[config.mk]
export PLATFORM = asap7
export DESIGN_NAME = fetch_unit
export DESIGN_NICKNAME = d
export VERILOG_FILES = /design/src/rtl/fetch_unit.sv
export SDC_FILE = /design/constraint.sdc
export NUM_CORES = 1
export LEC_CHECK = 0
export BUFFER_PORTS_ARGS = -buffer_cell BUFx4_ASAP7_75t_R
export CORE_UTILIZATION = 25
export CORNER = BC
export CTS_BUF_LIST = BUFx4_ASAP7_75t_R
export DETAILED_ROUTE_END_ITERATION = 10
export HOLD_SLACK_MARGIN = 2.0
export MAX_ROUTING_LAYER = M5
export SETUP_SLACK_MARGIN = 2.0
export SLEW_MARGIN = 15
export SYNTH_ARGS = -nofsm -noshare
export SYNTH_HDL_FRONTEND = slang
export SYNTH_SLANG_ARGS = --single-unit
[constraint.sdc]
# times in ps, capacitances in fF
create_clock -name clk -period 215 [get_ports clk]
set_input_delay 43 -clock clk [delete_from_list [all_inputs] [get_ports clk]]
set_output_delay 43 -clock clk [all_outputs]
set_load 0.5 [all_outputs]
[src/rtl/fetch_unit.sv]
// Instruction-fetch stage: owns the PC, talks req/done to a variable-latency
// instruction memory, holds one instruction for decode, handles redirects and HALT.
module fetch_unit #(
  parameter logic [15:0] RESET_PC  = 16'h0000,
  parameter logic [15:0] NOP_INSTR = 16'b0000100000000000,
  parameter logic [4:0]  HALT_OPC  = 5'b00000
) (
  input  logic        clk,
  input  logic        rst,
  output logic        imem_req,
  output logic [15:0] imem_addr,
  input  logic [15:0] imem_data,
  input  logic        imem_done,
  input  logic        stall_in,
  input  logic        redirect_in,
  input  logic [15:0] redirect_pc,
  output logic [15:0] instr_out,
  output logic [15:0] pc_out,
  output logic        valid_out,
  output logic        imem_stall_out,
  output logic        halted,
  output logic [1:0]  dbg_state
);

  typedef enum logic [1:0] {
    S_FETCH = 2'd0,
    S_FULL  = 2'd1,
    S_HALT  = 2'd2
  } state_e;

  state_e      state_q, state_d;
  logic [15:0] pc_q, pc_d;
  logic [15:0] req_addr_q, req_addr_d;
  logic [15:0] instr_q, instr_d;
  logic [15:0] pcout_q, pcout_d;
  logic        squash_q, squash_d;
  logic        valid_q, valid_d;

  logic [15:0] pc_plus2;
  logic [15:0] redirect_tgt;

  assign pc_plus2     = pc_q + 16'd2;
  assign redirect_tgt = redirect_pc & 16'hFFFE;

  always_ff @(posedge clk) begin
    if (rst) begin
      state_q    <= S_FETCH;
      pc_q       <= RESET_PC;
      req_addr_q <= RESET_PC;
      instr_q    <= NOP_INSTR;
      pcout_q    <= 16'h0000;
      squash_q   <= 1'b0;
      valid_q    <= 1'b0;
    end else begin
      state_q    <= state_d;
      pc_q       <= pc_d;
      req_addr_q <= req_addr_d;
      instr_q    <= instr_d;
      pcout_q    <= pcout_d;
      squash_q   <= squash_d;
      valid_q    <= valid_d;
    end
  end

  always_comb begin
    state_d    = state_q;
    pc_d       = pc_q;
    req_addr_d = req_addr_q;
    instr_d    = instr_q;
    pcout_d    = pcout_q;
    squash_d   = squash_q;
    valid_d    = valid_q;
    if (redirect_in) begin
      pc_d    = redirect_tgt;
      valid_d = 1'b0;
      state_d = S_FETCH;
      if (state_q == S_FETCH) begin
        if (imem_done) begin
          squash_d = 1'b0;
        end else begin
          // Freeze the in-flight address; a second redirect keeps the first one.
          squash_d = 1'b1;
          if (!squash_q) req_addr_d = pc_q;
        end
      end
    end else begin
      case (state_q)
        S_FETCH: begin
          if (imem_done) begin
            if (squash_q) begin
              squash_d = 1'b0;
            end else begin
              instr_d = imem_data;
              pcout_d = pc_plus2;
              valid_d = 1'b1;
              if (imem_data[15:11] == HALT_OPC) begin
                state_d = S_HALT;
              end else begin
                pc_d    = pc_plus2;
                state_d = S_FULL;
              end
            end
          end
        end
        S_FULL: begin
          if (!stall_in) begin
            valid_d = 1'b0;
            state_d = S_FETCH;
          end
        end
        S_HALT: begin
          if (!stall_in) valid_d = 1'b0;
        end
        default: state_d = S_FETCH;
      endcase
    end
  end

  // Request is suppressed while reset is held so it first rises after reset drops.
  always_comb begin
    imem_req       = (state_q == S_FETCH) && !rst;
    imem_addr      = squash_q ? req_addr_q : pc_q;
    valid_out      = valid_q;
    instr_out      = valid_q ? instr_q : NOP_INSTR;
    pc_out         = valid_q ? pcout_q : 16'h0000;
    imem_stall_out = ~valid_q;
    halted         = (state_q == S_HALT);
    dbg_state      = state_q;
  end

endmodule

==> metrics.cfg, run 1 <==
[placement]
dp_hpwl_um=962
place.gp.congestion=0.631
port_buffers=88
placedInstanceArea_um2=64.0

[finish]
nNetsFinal=548
n_antenna_cell=0
fillCellCount=990
final_common_cell=BUFx4
mostFrequentLayoutCells=90 x BUFx4, 64 x DFFHQNx1, 43 x NOR2x1, 37 x OA211x2, 34 x NAND2x1
syn_to_final_growth_pct=28.6
drive_gt1_frac=0.504
final_cell_area_um2=67.0

[worst_setup_path]
worstPathMaxFanout=16
startpoint_type=register
critPathArrivalTime_ps=173
r2r-start=squash_q$_SDFFE_PP0P_
rr_worst_depth=6
crit_start=squash_q$_SDFFE_PP0P_
crit_required_ps=172
path_class=register to primary output
end_kind=primary output

[pwr]
p_int_uw=764
seqPwrFrac=0.492
p_comb_frac=0.254
leakage_uw=0.0441
p_sw_uw=305
p_total_uw=1070
peakVddDrop_v=0.00308
switching_share=0.286
clkPwrFrac=0.255
power_density_nw_per_um2=16000

[drt]
drc=0
drt_iter0_drc=60
ant_nets=0
via_per_inst=6.56
post_drt_wl_per_cell_um=2.12
wl_m2_um=533
wl_m4_um=97
drt_pass1_iterations=4
drt_wl_total_um=1310
vias=4070
dr_wl_m3_um=615

[worst_hold_path]
hold_depth=2
hold_start=redirect_pc[15]
min_path_type=input port to register

[grt]
grt_overflow=0
grt_pass1_wl_um=1950
grt_usage=0.0752
grt_max_degree=35
grt_pass1_vias=3864

[clock_network]
cts.sinks=66
clock_latency_ps=46
cts_tree=done
hold_buffers=0
clk_pin_slew_ps=16
htreeDepth=3
cts-buffers-inserted=9
clockBufferDepth=2
cts_root_buf=BUFx4

[run_status]
violations=setup timing
outcome=finished with violations

[yosys]
async_reset_ff_frac=0
yosys_most_used_dff=DFFHQNx1
synth_compound_area_frac=0.244
synth_cell_types=33
ys_seq_elements=66
synth_fa_ha_area_frac=0
synthCells=413
syn_nets=450
synthTopCellsByArea=DFFHQNx1 37%, OA211x2 8.3%, NOR2x1 7.4%, NAND2x1 7.2%, OA21x2 5.3%
yosys.area.top_type=DFFHQNx1
synth_area_per_cell_um2=0.126
synth_top_area_share=0.370
synth_xor_area_frac=0.0308
synth_comb_area_leader=simple AND/OR/NAND/NOR gates
synth-warning-count=1
ys_seq_area_frac=0.370
yosys.area_share.simple=0.267
netlist_area_um2=52.1

[floorplanning]
io_pins=91
die_y_um=16.4
initial_core_util=0.253
dieArea_um2=270
rows=53
core-area_um2=206
die_width_um=16.4

[timing]
hold_violations=0
slew_headroom=0.735
rsz0062_at_grt=yes
tightest_slew_ps=84.7
setup_viol=5
fin_crit_ps=216
finalCritPeriodShare=1.00
fmax_ghz=4.63
fin_ws_ps=-0.928
slew_viol_final=0
fin_skew_ps=2.79

[job]
maxCapViolations=0

critical path, stage by stage (launching register included):
cell      delay [ps]
DFFHQNx2          57
BUFx4f            27
OA21x2            21
BUFx4             18
cell usage after synthesis (5+ instances only):
cell      instances
NOR2x1           44
OAI21x1           7
XNOR2x2           6
INVx1            33
OR2x2            18
OA211x2          37
OR3x1             9
OA21x2           27
AND3x1           17
AO21x1           14
DFFHQNx1         66
AO32x1            8
NAND2x1          43
AO22x1            5
BUFx2            32
AND2x2            9
metrics by stage:
| step | std cells | worst slack (ps) | setup TNS [ps] | utilization | hold slack [ps] |
|---|---|---|---|---|---|
| 6_report | 620 | -0.928 | -2.00 | 0.326 | 17.4 |
| 3_3_place_gp | 600 | 12.7 | 0 | 0.311 | 34.9 |
| 4_1_cts | 615 | -0.396 | -0.922 | 0.318 | 15.3 |
| 2_1_floorplan | 413 | 17.2 | 0 | - | 33.7 |
| 5_1_grt | 620 | -6.58 | -66.6 | 0.326 | 14.4 |
| 3_5_place_dp | 600 | 10.7 | 0 | 0.311 | 35.0 |
what timing repair did:
action | CTS | global route
gates cloned | 0 | 4
pin swaps | 0 | 9
endpoints found under the setup margin | 11 | 25
gates resized for setup | 1 | 33
setup buffers | 1 | 1
cell type report:
cell class,instances,area (um2),share of cell area
multi-input cells,274,28.8,0.430
flip-flops and latches,66,19.3,0.288
repair buffers,126,13.1,0.196
well taps,106,3.09,0.0462
inverters,33,1.44,0.0216
clock buffers,9,0.919,0.0137
clock inverters,5,0.292,0.00436
tie cells,1,0.0437,0.000653
path summary, 6_finish.rpt:
kind | to | slack (ps)
min | pc_q[15]$_SDFFE_PP0P_ | 17
max | imem_addr[13] | -0.9
min reg2reg | req_addr_q[0]$_SDFFE_PP0P_ | 35
max reg2reg | instr_q[12]$_SDFFE_PP0P_ | 18
routing by layer:
metal,part of all wire,track usage,vias up
M1,-,-,1595
M2,0.41,0.124,2176
M3,0.47,0.115,225
M4,0.074,0.0186,74
M5,0.051,0.0244,0
M6,0,-,0
M7,0,-,-
cells by family after synthesis:
| logic type | count (synthesis) |
|---|---|
| AO/OA/AOI/OAI | 110 |
| XOR/XNOR | 10 |
| buffers and inverters | 72 |
| flip-flops | 66 |
| other | 1 |
| AND/OR/NAND/NOR | 154 |
sequential cells by signal, indices dropped and copies added, names as in the netlist:
| name | cells |
|---|---|
| squash_q | 1 |
| instr_q | 16 |
| valid_out | 1 |
| dbg_state | 2 |
| req_addr_q | 16 |
| pc_q | 15 |
| pcout_q | 15 |
power groups by stage:
| stage | logic, uW | registers (uW) | clock network [uW] |
|---|---|---|---|
| after CTS | 256 | 524 | 278 |
| after global placement | 251 | 540 | 0 |
| final | 271 | 526 | 272 |
| after floorplan | 178 | 537 | 0 |
| after global routing | 283 | 527 | 292 |
| after detailed placement | 253 | 540 | 0 |
Note: power is estimated with default switching activity, not from simulation.
==> run 2: changes to the inputs <==
- REMOVE_ABC_BUFFERS: default -> 1
==> run 2 against run 1 <==
- highest routed layer unchanged
- critical endpoint is now imem_addr[6]
- global-route usage increased by 0.10 points
- clock skew up 0.074 ps
- the flow still finishes with violations (setup timing)
- design area shrank 0.15%
- flip-flop and latch count is the same
- combinational power barely moved
- critical path depth rose by 1
- worst setup slack worse by 1.6 ps
- total power is 1.4% higher
- wire length shrank 3.3%
- clock power increased by 7%
- non-clock buffer count fell by 1
- final cell count unchanged
==> metrics.cfg, run 2 (synthesized netlist as in run 1, its figures left out) <==
[run_status]
outcome=finished with violations
violations=setup timing

[clock_network]
hold_buffers=0
htreeDepth=3
clk_pin_slew_ps=17
cts-buffers-inserted=9
clock_latency_ps=47
cts_root_buf=BUFx4
clockBufferDepth=2
postCtsSetupBuffers=0
cts_tree=done
cts.sinks=66

[worst_setup_path]
path_class=register to primary output
cp_slowest_stage_delay_ps=58
r2r-start=pc_q[5]$_SDFFE_PP0P_
cp_top_family=flip-flops
worstPathMaxFanout=8
crit_slowest_cell=DFFHQNx2
worstReg2RegEnd=pc_q[14]$_SDFFE_PP0P_
crit_cells=4
crit_required_ps=172
cp-endpoint=imem_addr[6]
worst-path-buf-inv=2
path_cells=BUFx6f -> NAND2x2 -> OA21x2 -> BUFx6f
startpoint_type=register
cp_common_cell=BUFx6f
r2r_setup_slack_ps=13
critPathArrivalTime_ps=174
end_kind=primary output
rr_worst_depth=4
crit_start=squash_q$_SDFFE_PP0P_

[placement]
dp_hpwl_um=936
placedInstanceArea_um2=64.2
place.gp.congestion=0.588
port_buffers=88

[timing]
slew_viol_final=0
hold_violations=0
rsz0062_at_grt=yes
fin_skew_ps=2.86
worst_hold_slack_ps=16.8
tightest_slew_ps=89.1
fmax_ghz=4.60
fin_crit_ps=217
setup_viol=13
finalCritPeriodShare=1.01
fin_ws_ps=-2.48
slew_headroom=0.722

[drt]
drt_pass1_iterations=4
drt_wl_total_um=1270
vias=3912
post_drt_wl_per_cell_um=2.05
ant_nets=0
drc=0
drt_iter0_drc=113
via_per_inst=6.31

[pwr]
seqPwrFrac=0.484
power_density_nw_per_um2=16200
p_comb_frac=0.248
leakage_uw=0.0439
p_total_uw=1080
switching_share=0.286
clkPwrFrac=0.268
peakVddDrop_v=0.00305
p_sw_uw=310
p_int_uw=775

[finish]
reg.largest.list=instr_q: 16 flops, req_addr_q: 16 flops
drive_gt1_frac=0.494
final_cell_area_um2=66.8
fillCellCount=982
nNetsFinal=547
mostFrequentLayoutCells=91 x BUFx4, 65 x DFFHQNx1, 44 x NOR2x1, 37 x NAND2x1, 37 x OA211x2
n_antenna_cell=0
syn_to_final_growth_pct=28.4
final_common_cell=BUFx4
finish.utilization=0.325

[job]
maxCapViolations=0

[floorplanning]
core-area_um2=206
rows=53
io_pins=91
initial_core_util=0.253
die_y_um=16.4
dieArea_um2=270
die_width_um=16.4

[grt]
grt_pass1_vias=3886
grt_max_degree=23
m3_usage=0.110
grt_overflow=0
grt_util_m2=0.125
grt_usage=0.0762
grtUsagem4=0.0278
grt_pass1_wl_um=1960
gr-max-usage-layer=M2

[worst_hold_path]
min_path_type=input port to register

## run 2: cell types whose count changed in the layout (fill, tap and decap cells not counted), moves of 2 or more
cell,change
BUFx6f,+5
BUFx3,-3
NAND2x1,+3
NAND2x2,-3
BUFx4f,-2
## run 2: metal layers
layer | up-vias | routed length [um] | share of wire
M1 | 1594 | - | -
M2 | 2069 | 496 | 0.39
M4 | 65 | 115 | 0.091
M6 | 0 | 0 | 0
M7 | - | 0 | 0
M5 | 0 | 69 | 0.054
M3 | 184 | 589 | 0.46
## run 2: through the flow
step / setup WS (ps) / std cells / setup TNS (ps)
detailed placement: 12.4 / 602 / 0
floorplan: -142 / 374 / -5139
global placement: 12.5 / 602 / 0
finish: -2.48 / 620 / -20.9
global route: -8.91 / 620 / -113
CTS: -3.75 / 619 / -30.8
## run 2: final cells by class
cell class	instances	area [um2]	share of cell area
Multi-Input combinational cell	274	28.5	0.427
Sequential cell	66	19.3	0.288
Timing Repair Buffer	125	13.1	0.197
Tap cell	106	3.09	0.0462
Inverter	33	1.44	0.0216
Clock buffer	10	1.02	0.0153
Clock inverter	5	0.306	0.00458
Tie cell	1	0.0437	0.000654
## run 2: worst register-to-register path, stage by stage, from the launching register on
cell,delay (ps)
DFFHQNx1,51
OR5x2,44
OR4x1,46
XOR2x2,36
AO32x1,18
## run 2: power groups by stage
stage	Sequential, uW	Combinational [uW]	Clock [uW]
6_report	525	269	291
5_1_grt	526	282	311
4_1_cts	524	264	296
3_5_place_dp	539	257	0
3_3_place_gp	539	255	0
2_1_floorplan	553	149	0
## run 2: worst min path at each step
| stage | startpoint | to | slack (ps) | cells past startpoint |
|---|---|---|---|---|
| after floorplan | req_addr_q[0]$_SDFFE_PP0P_ | req_addr_q[0]$_SDFFE_PP0P_ | 33 | 1 |
| after CTS | redirect_pc[7] | pc_q[7]$_SDFFE_PP0P_ | 14 | 2 |
| final | redirect_pc[7] | pc_q[7]$_SDFFE_PP0P_ | 17 | 2 |
| after detailed placement | req_addr_q[0]$_SDFFE_PP0P_ | req_addr_q[0]$_SDFFE_PP0P_ | 35 | 1 |
| after global routing | redirect_pc[7] | pc_q[7]$_SDFFE_PP0P_ | 13 | 2 |
| after global placement | req_addr_q[0]$_SDFFE_PP0P_ | req_addr_q[0]$_SDFFE_PP0P_ | 35 | 1 |
## run 2: timing repair
item,4_1_cts,5_1_grt
pin swaps,0,4
resized for setup,13,21
endpoints found under the setup margin,15,24
gates cloned,2,1
